==> src/rtl/datapath_accumulator.sv <==
// ============================================================================
// Module   : datapath_accumulator
// Purpose  : Source-selected accumulator with load/add/sub/clear and a
//            bit-serial shifter, plus completion and status flags.
// Revision : 1.0 - initial release
// ============================================================================
`default_nettype none

module datapath_accumulator #(
  parameter  int WIDTH   = 16,
  parameter  int NUM_SRC = 4,
  localparam int SEL_W   = $clog2(NUM_SRC),
  localparam int SHW     = $clog2(WIDTH) + 1
) (
  input  logic                     CLK,
  input  logic                     RST_N,
  input  logic [NUM_SRC*WIDTH-1:0] src_data,
  input  logic [SEL_W-1:0]         src_sel,
  input  logic [2:0]               op,
  input  logic                     op_valid,
  output logic                     op_ready,
  output logic [WIDTH-1:0]         operand,
  output logic [WIDTH-1:0]         acc_out,
  output logic                     done,
  output logic                     flag_zero,
  output logic                     flag_carry
);

  localparam logic [2:0] OP_NOP   = 3'b000;
  localparam logic [2:0] OP_LOAD  = 3'b001;
  localparam logic [2:0] OP_ADD   = 3'b010;
  localparam logic [2:0] OP_SUB   = 3'b011;
  localparam logic [2:0] OP_SHL   = 3'b100;
  localparam logic [2:0] OP_SHR   = 3'b101;
  localparam logic [2:0] OP_CLEAR = 3'b110;

  typedef enum logic [0:0] {
    S_IDLE  = 1'b0,
    S_SHIFT = 1'b1
  } state_t;

  state_t           state_q, state_d;
  logic [SHW-1:0]   cnt_q, cnt_d;
  logic             dir_q, dir_d;      // 1 = shift right
  logic [WIDTH-1:0] acc_q, acc_d;
  logic             carry_q, carry_d;
  logic             zero_q, zero_d;
  logic             done_q, done_d;

  logic [WIDTH:0]   w_sum;
  logic [WIDTH:0]   w_diff;
  logic [SHW-1:0]   w_n_raw;
  logic [SHW-1:0]   w_n;
  logic [WIDTH-1:0] w_step_acc;
  logic             w_step_out;

  // Out-of-range selects fall through to source 0.
  always_comb begin
    operand = src_data[WIDTH-1:0];
    for (int i = 1; i < NUM_SRC; i++) begin
      if (src_sel == SEL_W'(i)) operand = src_data[i*WIDTH +: WIDTH];
    end
  end

  assign w_sum      = {1'b0, acc_q} + {1'b0, operand};
  assign w_diff     = {1'b0, acc_q} - {1'b0, operand};
  assign w_n_raw    = operand[SHW-1:0];
  assign w_n        = (w_n_raw > SHW'(WIDTH)) ? SHW'(WIDTH) : w_n_raw;
  assign w_step_acc = dir_q ? (acc_q >> 1) : (acc_q << 1);
  assign w_step_out = dir_q ? acc_q[0] : acc_q[WIDTH-1];

  always_comb begin
    state_d = state_q;
    cnt_d   = cnt_q;
    dir_d   = dir_q;
    acc_d   = acc_q;
    carry_d = carry_q;
    zero_d  = zero_q;
    done_d  = 1'b0;
    case (state_q)
      S_IDLE: begin
        if (op_valid) begin
          done_d = 1'b1;
          case (op)
            OP_LOAD: begin
              acc_d   = operand;
              carry_d = 1'b0;
              zero_d  = (operand == '0);
            end
            OP_ADD: begin
              acc_d   = w_sum[WIDTH-1:0];
              carry_d = w_sum[WIDTH];
              zero_d  = (w_sum[WIDTH-1:0] == '0);
            end
            OP_SUB: begin
              acc_d   = w_diff[WIDTH-1:0];
              carry_d = w_diff[WIDTH];
              zero_d  = (w_diff[WIDTH-1:0] == '0);
            end
            OP_SHL, OP_SHR: begin
              if (w_n == '0) begin
                zero_d = (acc_q == '0);
              end else begin
                done_d  = 1'b0;
                state_d = S_SHIFT;
                cnt_d   = w_n;
                dir_d   = (op == OP_SHR);
              end
            end
            OP_CLEAR: begin
              acc_d   = '0;
              carry_d = 1'b0;
              zero_d  = 1'b1;
            end
            default: ;
          endcase
        end
      end
      S_SHIFT: begin
        acc_d   = w_step_acc;
        carry_d = w_step_out;
        cnt_d   = cnt_q - 1'b1;
        // Zero flag only reflects completed operations, not shift steps.
        if (cnt_q == SHW'(1)) begin
          done_d  = 1'b1;
          zero_d  = (w_step_acc == '0);
          state_d = S_IDLE;
        end
      end
      default: state_d = S_IDLE;
    endcase
  end

  always_ff @(posedge CLK or negedge RST_N) begin
    if (!RST_N) begin
      state_q <= S_IDLE;
      cnt_q   <= '0;
      dir_q   <= 1'b0;
      acc_q   <= '0;
      carry_q <= 1'b0;
      zero_q  <= 1'b0;
      done_q  <= 1'b0;
    end else begin
      state_q <= state_d;
      cnt_q   <= cnt_d;
      dir_q   <= dir_d;
      acc_q   <= acc_d;
      carry_q <= carry_d;
      zero_q  <= zero_d;
      done_q  <= done_d;
    end
  end

  assign op_ready   = (state_q == S_IDLE);
  assign acc_out    = acc_q;
  assign done       = done_q;
  assign flag_zero  = zero_q;
  assign flag_carry = carry_q;

endmodule

`default_nettype wire

==> config.mk <==
export PLATFORM = asap7
export DESIGN_NAME = datapath_accumulator
export DESIGN_NICKNAME = d
export VERILOG_FILES = /design/src/rtl/datapath_accumulator.sv
export SDC_FILE = /design/constraint.sdc
export NUM_CORES = 1
export LEC_CHECK = 0
export BUFFER_PORTS_ARGS = -buffer_cell BUFx4_ASAP7_75t_R
export CAP_MARGIN = 10
export CORE_UTILIZATION = 63
export CORNER = TC
export DETAILED_ROUTE_END_ITERATION = 16
export GPL_TIMING_DRIVEN = 0
export HOLD_SLACK_MARGIN = 5.0
export PLACE_DENSITY = 0.95
export SLEW_MARGIN = 10
export SYNTH_ARGS = -nofsm -noshare
export SYNTH_HDL_FRONTEND = slang
export SYNTH_SLANG_ARGS = --single-unit
==> constraint.sdc <==
# times in ps, capacitances in fF
create_clock -name CLK -period 1196 [get_ports CLK]
set_input_delay 59.8 -clock CLK [delete_from_list [all_inputs] [get_ports CLK]]
set_output_delay 59.8 -clock CLK [all_outputs]
set_load 2 [all_outputs]
Word level (Yosys, flattened, before mapping)
Index checks and enable logic that the tools add are counted.
Operators by class
  multiplexer cells: 31
  div/mod/pow operators: 0
  shift-type cells: 0
  bitwise operators: 2
  add/sub/neg operators: 3
  eq/ne operators: 18
  multipliers: 0
  reduce and logical (&&, ||, !) cells: 13
  order comparisons: 1
Operators by type and width (count)
  zero test 16 bit: 5
  two-way mux 16 bit: 5
  case mux 16 bit (4 select lines): 1
  case mux 16 bit (2 select lines): 1
  two-way mux 5 bit: 4
  adder 16 x 16 -> 17 bit: 1
  subtractor 16 x 16 -> 17 bit: 1
  two-way mux 1 bit: 13
  case mux 5 bit (2 select lines): 1
  == test 3 bit, second input constant: 3
  case mux 1 bit (2 select lines): 4
  AND reduction 4 bit: 2
  == test 3 x 2 -> 1 bit, second input constant: 2
  inequality test 6 x 1 -> 1 bit, second input constant: 1
  == test 5 x 1 -> 1 bit, second input constant: 1
  greater-than comparator 5 bit, second input constant: 1
  zero test 5 bit: 1
  inequality test 5 x 1 -> 1 bit, second input constant: 1
  case mux 1 bit (5 select lines): 1
  subtractor 5 x 1 -> 5 bit, second input constant: 1
  == test 2 bit, second input constant: 2
  inequality test 2 x 1 -> 1 bit, second input constant: 2
  inequality test 2 bit, second input constant: 2
  inequality test 4 x 2 -> 1 bit, second input constant: 1
  8 further kinds: 11
Word-level totals
  memories kept: 0
  bits in writable memories: 0
  memory bits (read-only): 0
  bits in latches: 0
  output and inout port bits: 36
  word-level logic and storage cells: 75
  register bits after elaboration: 26
  input port bits: 72

Longest topological paths before layout
Gate-level depths: netlist (run 1).
  word-level depth: 11
  depth in mapped cells: 26
  mapped depth without buffers: 23

Worst setup path before layout (run 1)
OpenSTA, ideal clock, no wires.
  path type: input to register
  start point: input src_sel[1]
  end point: register zero_q (netlist: flag_zero)
  path buffers: 3
  cell stages on the path: 26
  slack: 435.0 ps
  data required time: 1173.3 ps
  setup time: 22.7 ps
  arrival: 738.3 ps
  path through: BUFx12f BUFx12f BUFx12f NAND2x1 OA211x2 NOR3x1 INVx1 FAx1 INVx1 OA31x2 OA33x2 NAND3x1 AO22x1 MAJx2 MAJx2 MAJx2 MAJx2 FAx1 XNOR2x2 NOR3x1 AND5x2 AND5x2 AND5x2 AOI21x1 OA31x2 OAI21x1
Between the ends
  cells in the longest elaborated chain, start to end: 9
  elaborated cells between the ends (all ways): 19
  those cells by class: 2 x add/sub; 1 x order compare; 4 x eq/ne; 7 x mux; 5 x reduce/logical
RTL lines
  start, declared: RTL line 18  | input logic [SEL_W-1:0] src_sel,
  == test 2 x 1 -> 1 bit: RTL line 61  | if (src_sel == SEL_W'(i)) operand = src_data[i*WIDTH +: WIDTH];
  two-way mux 16 bit (2 in a row): RTL line 61
  two-way mux 16 bit (*): RTL line 61
  subtractor 16 x 16 -> 17 bit, or another cell as far along: RTL line 66  | assign w_diff = {1'b0, acc_q} - {1'b0, operand};
  zero test 16 bit, or another cell as far along: RTL line 98  | zero_d = (w_diff[WIDTH-1:0] == '0);
  case mux 1 bit (5 select lines) / zero test 5 bit (equally long branches): RTL line 84, 101
  two-way mux 1 bit / inequality test 3 bit (equally long branches)
  case mux 1 bit (2 select lines) / AND reduction 4 bit (equally long branches)
  end signal, assigned: RTL line 149  | zero_q <= zero_d;
  end, declared: RTL line 47  | logic zero_q, zero_d;
Mark *: on every way between the ends. The rest lies on a longest branch, timed or not. The select of a mux whose other input is x is not followed.
A chain may end at the register's enable or synchronous reset.

Worst setup path in the final report (run 1)
  start point: input src_sel[0]
  end point: register zero_q (netlist: flag_zero)
The elaborated chain is that of the path after synthesis.

==> results of run 1 <==
sequential cells by signal (all words and copies together) (netlist names):
| register | count |
|---|---|
| acc_out | 16 |
| flag_carry | 1 |
| done | 1 |
| cnt_q | 5 |
| state_q | 1 |
| dir_q | 1 |
| flag_zero | 1 |
cell families (layout without fill, tap and decap cells):
group           Yosys count  in the layout  share of synthesized area, %
xor+xnor                 43             43                         9.202
other cells               1             26                       0.05727
flops                    26             26                         12.91
compound gates          207            207                         32.91
simple gates            231            231                         29.61
buf+inv                 118            226                         10.29
fa+ha+maj                27             27                         5.021
stage by stage:
| step | cell area, sq um | setup WS (ps) | hold WS [ps] | util [%] |
|---|---|---|---|---|
| final | 90.79 | 398.2 | 7.984 | 76.69 |
| after global routing | 90.79 | 378.0 | 7.061 | 76.69 |
| after CTS | 90.79 | 402.4 | 8.703 | 76.69 |
| after detailed placement | 90.41 | 342.1 | 57.72 | 76.37 |
| after global placement | 90.41 | 346.2 | 57.37 | 76.37 |
| after floorplan | 77.46 | 435.0 | 38.64 | - |
report_power, final:
part           internal, mW  leakage, nW  total (mW)  switching (mW)
clock               0.00494        0.435      0.0130         0.00806
combinational         0.210         63.7       0.423           0.213
sequential           0.0452         4.62      0.0580          0.0128
total                 0.260         68.7       0.494           0.234
synthesized netlist by cell type, drive strengths merged (4+ instances only):
cell,instances,area share [%]
AO31,6,1.8
AOI211,5,1.1
AND3,17,1.9
OA211,46,7.0
OA31,5,1.4
XNOR2,39,8.4
AO221,12,2.3
AOI21,11,1.7
XOR2,4,0.84
NAND2,53,6.1
OAI21,15,2.3
AND2,40,4.7
OR2,22,3.1
AND5,9,2.1
NAND3,5,1.1
DFFASRHQN,26,13
OR3,38,4.4
INV,76,4.8
AO21,48,5.5
BUF,42,5.4
OR4,9,1.2
MAJ,23,4.0
FA,4,1.1
OA21,37,4.9
NOR2,20,2.5
AND4,14,1.9
worst reg2reg max path, stage delays in order, from the launching register on:
cell	delay (ps)
DFFASRHQNx1	83
INVx1	38
NOR3x1	32
INVx1	21
FAx1	28
INVx1	15
OA31x2	29
OA33x2	34
NAND3x1	12
AO22x1	45
MAJx2	38
MAJx2	28
MAJx2	28
MAJx2	31
FAx1	84
NOR2x1	24
AND5x2	44
AND5x2	42
AND5x2	42
AOI21x1	11
OA31x2	30
OAI21x1	13
layout make-up:
cell class	instances	area [sq um]
Buffer	42	4.155
Clock buffer	3	0.3062
Clock inverter	1	0.07290
Fill cell	586	27.60
Inverter	76	3.703
Multi-Input combinational cell	508	58.61
Sequential cell	26	9.856
Tap cell	80	2.333
Tie cell	26	1.137
Timing Repair Buffer	104	10.61
routing by layer:
metal	part of all wire, %	track usage [%]	routed length [um]
M2	31	30.37	597
M5	3.4	3.609	66
M3	51	30.29	1006
M6	0	0	0
M4	15	4.307	286
M7	0	0	0
worst max-delay path by stage:
stage | from | depth (start not counted) | to
2_1_floorplan | src_sel[1] | 26 | flag_zero
3_3_place_gp | src_sel[0] | 24 | flag_zero
3_5_place_dp | src_sel[0] | 24 | flag_zero
4_1_cts | src_sel[0] | 24 | flag_zero
5_1_grt | src_sel[0] | 24 | flag_zero
6_report | src_sel[0] | 24 | flag_zero
==> metrics.cfg, run 1 <==
[run_status]
run_status=finished, final reports clean

[routing]
drt-total-wl_mm=1.956
routed_wire_length_per_instance_um=2.259
route.detailed.vias_per_inst=7.912
via_count=6852
drtAntennaViolNets=0
drt_drc_violations_left=0
detail_route.iter0.violations=182
first_pass_iters=4

[synthesis]
syn_area_per_cell_sq_um=0.1170
postSynthCellCount=653
postSynth.topFlopCell=DFFASRHQNx1
ys_seq_elements=26
syn-cell-area_sq_um=76.37
ys_async_sr_fraction_pct=100.0
synth_sequential_area_ratio_pct=12.91
yosys_warning_count=1
synth_cell_types=53

[grt]
vias_in_the_first_global_route=6376
grt_max_degree=27
final_global_route_overflow_total=0
grt_first_pass_wirelength_mm=3.099
grt_use_total_pct=14.15

[sta]
final-setup-viol-count=0
slew_headroom_pct=69.43
worst_clock_skew_ps=4.331
final-hold-violation-count=0
setup_repair_after_global_routing_missed_its_margin=no
post-route-min-period_ps=797.8
report.final.slew_viol_count=0
fmax_ghz=1.253
post_route_clock_period_utilization_pct=66.71
worstMarginPinSlew_ps=97.84
tns_ps=0

[clocking]
cts.sink_count=26
cts_max_path_buffers=2
tritoncts=done
clk_root_buffer_cell=BUFx4
worst_path_clk_slew_ps=29
cts_inserted_buffers=3
htree_num_levels=1
cts_post_setup_buffers_inserted=0
ctsResizeCount=0
postCtsHoldBufs=0
skew_pair_late_insertion_delay_ps=56

[floorplanning]
number_of_standard_cell_rows_in_the_floorplan=40
dieHeight_um=13.01
core_sq_um=118.4
initial_utilization_pct=64.51
design.die.area_sq_um=169.3
io-pin-count=108
die_width_um=13.01

[critical_path]
worst_path_most_repeated_cell=MAJx2
timing.critical_path.to_type=register
critical_path.startpoint_type=input pin
crit_path_max_delay_family=compound AO/OA/AOI/OAI gates
cp_num_buf_inv=5
cp_slowest_stage_delay_ps=84
crit_path_cell_trace=BUFx4 -> BUFx2 -> BUFx2 -> OA211x2 -> NOR3x1 -> INVx1 -> FAx1 -> INVx1 -> OA31x2 -> OA33x2 -> NAND3x1 -> AO22x1 -> MAJx2 -> MAJx2 -> MAJx2 -> MAJx2 -> FAx1 -> NOR2x1 -> AND5x2 -> AND5x2 -> AND5x2 -> AOI21x1 -> OA31x2 -> OAI21x1
worst_r2r_endpoint=flag_zero
cp_slowest_cell=FAx1
timing.reg2reg.worst_path_depth=21
r2r-start=acc_out[0]
worstPathMaxFanout=10
critical_path_required_ps=1234
worst_setup_path_class=input pin to register
timing.critical_path.arrival_ps=836
internal_reg_to_reg_setup_slack_ps=427

[placement]
numPlacedInstances=862
gp_routability_congestion=0.6669
portBuffers=104
place_hpwl_mm=1.667

[final_layout]
syn2layout_area_growth_pct=18.88
mostFrequentLayoutCell=BUFx4
final_layout_size_suffix_gt1_share_pct=50.13
layout.cells.non_filler=866
layout.nets=863
antenna-diode-count=0
mostFrequentLayoutCells=107 x BUFx4, 63 x INVx1, 53 x NAND2x1, 46 x OA211x2, 46 x AO21x1

[pwr]
finalPower_uw=494.2
worst_ir_drop_vdd_uv=3373
leakagePower_nw=68.74
p_per_area_mw_per_mm2=5443

[job]
drv.max_cap_violation_count=0

[min_path]
hp-class=input pin to asynchronous set/reset pin

(Power assumes the default switching activity.)
==> run 2: changes to the inputs <==
- ABC_AREA: not set -> 1
- CORE_UTILIZATION: 63 -> 53
- PLACE_DENSITY: 0.95 -> 0.85
- clock period: 1196 -> 700 ps (I/O delays scaled with it)
==> run 2 against run 1 <==
  * Global-route usage is 2.3 points lower
  * Area after synthesis is 3.3% higher
  * Sequential share of layout area is 0.34 points lower
  * Total power is 77% higher
  * Clock skew is 1.0 ps lower
  * Non-clock buffer count is 3 lower
  * Combinational power is 79% higher
  * Critical path depth is 7 higher
  * Critical endpoint unchanged
  * Largest cell class unchanged
==> metrics.cfg, run 2 <==
[run_status]
run_status=finished, final reports clean

[sta]
worstMarginPinSlew_ps=112.9  ; +15.02 ps
fmax_ghz=1.584
report.final.slew_viol_count=0  ; unchanged
final-setup-viol-count=0  ; unchanged
tns_ps=0  ; unchanged
final-hold-violation-count=0  ; unchanged
worst_clock_skew_ps=3.311  ; -1.020 ps
setup_repair_after_global_routing_missed_its_margin=no
post_route_clock_period_utilization_pct=90.16
post-route-min-period_ps=631.1
slew_headroom_pct=64.73  ; -4.7 points

[routing]
first_pass_iters=4  ; unchanged
via_count=6790  ; -0.90%
total_m4_wirelength_after_detailed_routing_um=231  ; -19%
route.top_layer_used=M5
wl_m3_um=922  ; -8.3%
detail_route.wirelength.m2_um=687  ; +15%
detail_route.iter0.violations=125  ; -31%
drt-total-wl_mm=1.927  ; -1.5%
drtAntennaViolNets=0  ; unchanged
routed_wire_length_per_instance_um=1.987  ; -12%
route.detailed.vias_per_inst=7.000  ; -12%
drt_drc_violations_left=0  ; unchanged

[synthesis]
post-synth-top-area-fraction_pct=12.49  ; -0.41 points
postSynthCellCount=747  ; +14%
synth-compound-area-share_pct=33.94  ; +1.0 points
synth_comb_area_leader=compound AO/OA/AOI/OAI gates
postSynth.topFlopCell=DFFASRHQNx1
post_synthesis_share_of_cell_area_spent_on_xor_and_xnor_gates_pct=8.149  ; -1.1 points
yosys_warning_count=1  ; unchanged
synth_cell_types=39  ; -26%
syn-cell-area_sq_um=78.91  ; +3.3%
synth_area_leader_cell=DFFASRHQNx1
ys_async_sr_fraction_pct=100.0  ; unchanged
synth_simple_gate_area_share_pct=31.50  ; +1.9 points
syn_area_per_cell_sq_um=0.1056  ; -9.7%
most_frequent_cells_after_synthesis=123 x INVx1, 87 x NAND2x1, 84 x NOR2x1, 72 x AOI21x1, 57 x AO21x1
synthTopCellsByArea=DFFASRHQNx1 12%, AOI21x1 11%, NAND2x1 9.6%
yosys.cell_count.top_type=INVx1
ys_seq_elements=26  ; unchanged
synth_sequential_area_ratio_pct=12.49  ; -0.41 points
adder_cell_share_of_the_synthesized_area_pct=2.365  ; -2.7 points

[pwr]
leakagePower_nw=66.65  ; -3.0%
seq_power_share_pct=10.9  ; -0.8 points
worst_ir_drop_vdd_uv=2491  ; -26%
finalPower_uw=876.7  ; +77%
intPower_uw=409.2  ; +58%
power.net_switching_uw=467.4  ; +99%
p_comb_share_pct=86.5  ; +0.9 points
power.switching_fraction_pct=53.31  ; +5.9 points
part_of_the_total_power_dissipated_in_the_clock_network_pct=2.5  ; about the same
p_per_area_mw_per_mm2=9356  ; +72%

[clocking]
cts.sink_count=26  ; unchanged
tritoncts=done
ctsResizeCount=0  ; unchanged
cts_inserted_buffers=3  ; unchanged
clk_root_buffer_cell=BUFx4
skew_pair_late_insertion_delay_ps=56  ; about the same
worst_path_clk_slew_ps=28  ; about the same
htree_num_levels=1  ; unchanged
cts_max_path_buffers=2  ; unchanged

[final_layout]
layout.cell_area.non_filler_sq_um=93.71  ; +3.2%
finalCoreUtilization_pct=64.92  ; -12 points
syn2layout_area_growth_pct=18.75
layout.nets=959  ; +11%
mostFrequentLayoutCell=INVx1
largest_register_ffs=16  ; unchanged
mostFrequentLayoutCells=123 x INVx1, 107 x BUFx4, 87 x NAND2x1, 84 x NOR2x1, 72 x AOI21x1
antenna-diode-count=0  ; unchanged
final_layout_size_suffix_gt1_share_pct=29.71  ; -20 points

[grt]
vias_in_the_first_global_route=6257  ; -1.9%
grt_max_degree=27  ; unchanged
grt_use_total_pct=11.87  ; -2.3 points
grt_first_pass_wirelength_mm=3.052  ; -1.5%
final_global_route_overflow_total=0  ; unchanged

[critical_path]
worst_path_most_repeated_cell=NOR2x1
worst_setup_path_class=input pin to register
critical_path.startpoint_type=input pin
timing.critical_path.arrival_ps=669  ; -166 ps
worstPathMaxFanout=10  ; unchanged
cp_slowest_cell=FAx1
cp_slowest_stage_delay_ps=69  ; -15 ps
critical_path_required_ps=738  ; -496 ps
timing.critical_path.to_type=register

[min_path]
hp-class=input pin to register

[placement]
gp_routability_congestion=0.5954  ; -11%
placed_area_sq_um=93.18  ; +3.1%
portBuffers=104  ; unchanged
place_hpwl_mm=1.654  ; -0.81%

[floorplanning]
design.die.area_sq_um=201.7  ; +19%
core_sq_um=144.3  ; +22%
number_of_standard_cell_rows_in_the_floorplan=44  ; +10%
dieHeight_um=14.20  ; +9.2%
io-pin-count=108  ; unchanged
die_width_um=14.20  ; +9.2%
initial_utilization_pct=54.67  ; -9.8 points

[job]
drv.max_cap_violation_count=0  ; unchanged

run 2: cell types whose count changed after synthesis, moves of 43 or more:
| cell | delta |
|---|---|
| AOI21x1 | +61 |
| INVx1 | +60 |
| NOR2x1 | +67 |
| OA211x2 | -43 |
run 2: area by class of cell:
class / instances / area (sq um)
flip-flops and latches: 26 / 9.856
repair buffers: 106 / 10.76
clock inverters: 1 / 0.07290
clock buffers: 3 / 0.3062
tie cells: 26 / 1.137
fillers: 860 / 50.64
inverters: 127 / 5.642
plain buffers: 37 / 3.426
multi-input cells: 556 / 59.94
well taps: 88 / 2.566
run 2: kinds of logic (layout without fill, tap and decap cells):
| logic type | Yosys count | count (layout) |
|---|---|---|
| DFF | 26 | 26 |
| other | 1 | 26 |
| buffers and inverters | 164 | 274 |
| AOI/OAI and AO/OA | 238 | 238 |
| xor gates and xnor gates | 40 | 40 |
| and+or+nand+nor | 266 | 266 |
| adders and majority gates | 12 | 12 |
run 2: worst max-delay path, delay by kind of cell:
family / cells / cell delay, ps
buffers and inverters: 6 / 118
XOR/XNOR: 1 / 39
AND/OR/NAND/NOR: 14 / 232
AO/OA/AOI/OAI: 8 / 146
adder cells (fa/ha/maj): 2 / 93
run 2: routing by layer:
metal  GRT usage, %  vias up
M1                -     2682
M2            28.00     3571
M6                0        0
M4            2.727       86
M5            2.886        0
M3            23.86      451
M7                0        -
run 2: repair_timing:
| item | in CTS | in global routing |
|---|---|---|
| hold buffers | 2 | 0 |
| endpoints found under the hold margin | 26 | 0 |
| setup buffers | 0 | 0 |
run 2: path summary, 6_finish.rpt:
path / startpoint / end / slack [ps] / cells after the start
max reg2reg: acc_out[1] / flag_zero / 77 / 25
max: src_sel[0] / flag_zero / 69 / 31
min in group asynchronous: RST_N / acc_out[13] / 30 / 3
max in group asynchronous: RST_N / cnt_q[3] / 644 / 3
min reg2reg: flag_carry / flag_carry / 69 / 2
min: op[0] / dir_q / 25 / 3
run 2: power by group through the flow:
stage | Combinational (mW) | Clock, mW | Sequential, mW
final | 0.759 | 0.0223 | 0.0957
after global routing | 0.791 | 0.0240 | 0.0974
after CTS | 0.757 | 0.0226 | 0.0958
after detailed placement | 0.755 | 0 | 0.0968
after global placement | 0.749 | 0 | 0.0968
after floorplan | 0.641 | 0 | 0.0942
run 2: stage by stage:
stage,cells,hold slack (ps),setup WS (ps)
2_1_floorplan,772,13.84,78.98
3_3_place_gp,964,48.88,16.33
3_5_place_dp,964,48.85,12.33
4_1_cts,970,25.08,72.85
5_1_grt,970,23.88,43.51
6_report,970,25.50,68.85
==> run 3: changes to the inputs <==
- MAX_ROUTING_LAYER: not set -> M5
==> run 3 against run 2 <==
  * Fmax is 0.27% lower
  * Wire length is 0.21% lower
  * First-iteration DRC count down 6.4%
  * Clock-buffer cell count unchanged
  * Largest cell class unchanged
  * Die area is the same
  * Register-to-register slack worse by 2 ps
  * Sequential power about the same
  * Highest routed layer unchanged
==> metrics.cfg, run 3 (synthesis gave the netlist of run 2 again) <==
[floorplanning]
initial_utilization_pct=54.67  ; unchanged
die_width_um=14.20  ; unchanged
core_sq_um=144.3  ; unchanged
design.die.area_sq_um=201.7  ; unchanged
dieHeight_um=14.20  ; unchanged
number_of_standard_cell_rows_in_the_floorplan=44  ; unchanged
io-pin-count=108  ; unchanged

[routing]
drt-total-wl_mm=1.923  ; -0.21%
drt_drc_violations_left=0  ; unchanged
detail_route.iter0.violations=117  ; -6.4%
via_count=6734  ; -0.82%
drtAntennaViolNets=0  ; unchanged
first_pass_iters=4  ; unchanged
route.detailed.vias_per_inst=6.942  ; -0.82%
routed_wire_length_per_instance_um=1.982  ; -0.21%

[clocking]
tritoncts=done
clk_root_buffer_cell=BUFx4
worst_path_clk_slew_ps=28  ; about the same
skew_pair_late_insertion_delay_ps=56  ; about the same
cts_max_path_buffers=2  ; unchanged
ctsResizeCount=0  ; unchanged
htree_num_levels=1  ; unchanged
cts.sink_count=26  ; unchanged
cts_inserted_buffers=3  ; unchanged

[grt]
final_global_route_overflow_total=0  ; unchanged
grt_use_total_pct=15.40  ; +3.5 points
vias_in_the_first_global_route=6295  ; +0.61%
grt_max_degree=27  ; unchanged
grt_first_pass_wirelength_mm=3.035  ; -0.56%

[critical_path]
critical_path.startpoint_type=input pin
timing.critical_path.to_type=register
worst_path_most_repeated_cell=NOR2x1
critical_path_required_ps=738  ; about the same
worst_r2r_endpoint=flag_zero
timing.critical_path.arrival_ps=671  ; +2 ps
timing.reg2reg.worst_path_depth=25  ; unchanged
internal_reg_to_reg_setup_slack_ps=75  ; -2 ps
cp_slowest_stage_delay_ps=71  ; +2 ps
worst_setup_path_class=input pin to register
worstPathMaxFanout=10  ; unchanged
r2r-start=acc_out[1]
cp_slowest_cell=FAx1

[pwr]
leakagePower_nw=66.65  ; unchanged
worst_ir_drop_vdd_uv=2495  ; +0.15%
finalPower_uw=877.0  ; about the same
p_per_area_mw_per_mm2=9359  ; about the same

[min_path]
hold-path-endpoint=dir_q
hold-path-cell-count=3  ; unchanged
hp-class=input pin to register
hold_path.startpoint=op[0]

[final_layout]
mostFrequentLayoutCell=INVx1
finalCoreUtilization_pct=64.92  ; unchanged
layout.cells.non_filler=970  ; unchanged
largest_register_ffs=16  ; unchanged
syn2layout_area_growth_pct=18.75  ; unchanged
layout.nets=959  ; unchanged
antenna-diode-count=0  ; unchanged
final_layout_size_suffix_gt1_share_pct=29.71  ; unchanged
mostFrequentLayoutCells=123 x INVx1, 107 x BUFx4, 87 x NAND2x1, 84 x NOR2x1, 72 x AOI21x1

[placement]
gp_routability_congestion=0.6427  ; +7.9%
place_hpwl_mm=1.654  ; unchanged
dpl_ws_ps=12.15  ; -0.1787 ps
numPlacedInstances=964  ; unchanged
portBuffers=104  ; unchanged

[sta]
post-route-min-period_ps=632.8  ; +1.682 ps
tns_ps=0  ; unchanged
worstMarginPinSlew_ps=122.5  ; +9.633 ps
slew_headroom_pct=61.72  ; -3.0 points
report.final.slew_viol_count=0  ; unchanged
layout_setup_ws_ps=67.17  ; -1.682 ps
fmax_ghz=1.580  ; -0.27%
setup_repair_after_global_routing_missed_its_margin=no
worst_clock_skew_ps=3.079  ; -0.2321 ps
final-setup-viol-count=0  ; unchanged
post_route_clock_period_utilization_pct=90.40  ; +0.24 points
final-hold-violation-count=0  ; unchanged

[job]
drv.max_cap_violation_count=0  ; unchanged

[run_status]
run_status=finished, final reports clean

==> run 3: cell counts in the layout (fill, tap and decap cells not counted) <==
Identical to the previous run, type by type.
==> run 3: per-layer routing <==
layer | GRT usage [%] | wire length [um] | part of all wire (%) | vias up
M6 | - | 0 | 0 | 0
M4 | 2.205 | 210 | 11 | 86
M3 | 23.59 | 908 | 47 | 416
M1 | - | - | - | 2683
M5 | 3.137 | 96 | 5.0 | 0
M7 | - | 0 | 0 | -
M2 | 28.50 | 707 | 37 | 3549
==> run 3: metrics by stage <==
step | area [sq um] | hold slack [ps]
after CTS | 93.71 | 25.07
after global placement | 93.18 | 48.90
final | 93.71 | 25.50
after floorplan | 80.00 | 13.84
after global routing | 93.71 | 24.58
after detailed placement | 93.18 | 48.87
==> run 3: critical path: cells and delay by family <==
kind            cells  cell delay, ps
xor+xnor            1              38
simple gates       14             232
fa+ha+maj           2              94
buf+inv             6             117
compound gates      8             146
==> run 3: what timing repair did <==
action / 4_1_cts / 5_1_grt
hold buffers: 2 / 0
setup buffers: 0 / 0
hold endpoints to repair: 26 / 0
==> run 3: cell type report <==
type | count | area [sq um]
buffer | 37 | 3.426
clock buffer | 3 | 0.3062
clock inverter | 1 | 0.07290
fill | 860 | 50.64
inverter | 127 | 5.642
multi-input combinational | 556 | 59.94
sequential | 26 | 9.856
tap | 88 | 2.566
tie | 26 | 1.137
timing repair buffer | 106 | 10.76
==> run 3: how the worst max path moves through the flow <==
stage / start / to / slack (ps)
6_report: src_sel[0] / flag_zero / 67
5_1_grt: src_sel[0] / flag_zero / 43
4_1_cts: src_sel[0] / flag_zero / 73
3_5_place_dp: src_sel[0] / flag_zero / 12
3_3_place_gp: src_sel[0] / flag_zero / 16
2_1_floorplan: src_sel[0] / flag_zero / 79
==> run 3: report_power, final <==
group	internal, mW	switching [mW]	leakage (nW)
combinational	0.323	0.436	61.6
clock	0.00844	0.0139	0.435
sequential	0.0780	0.0176	4.60
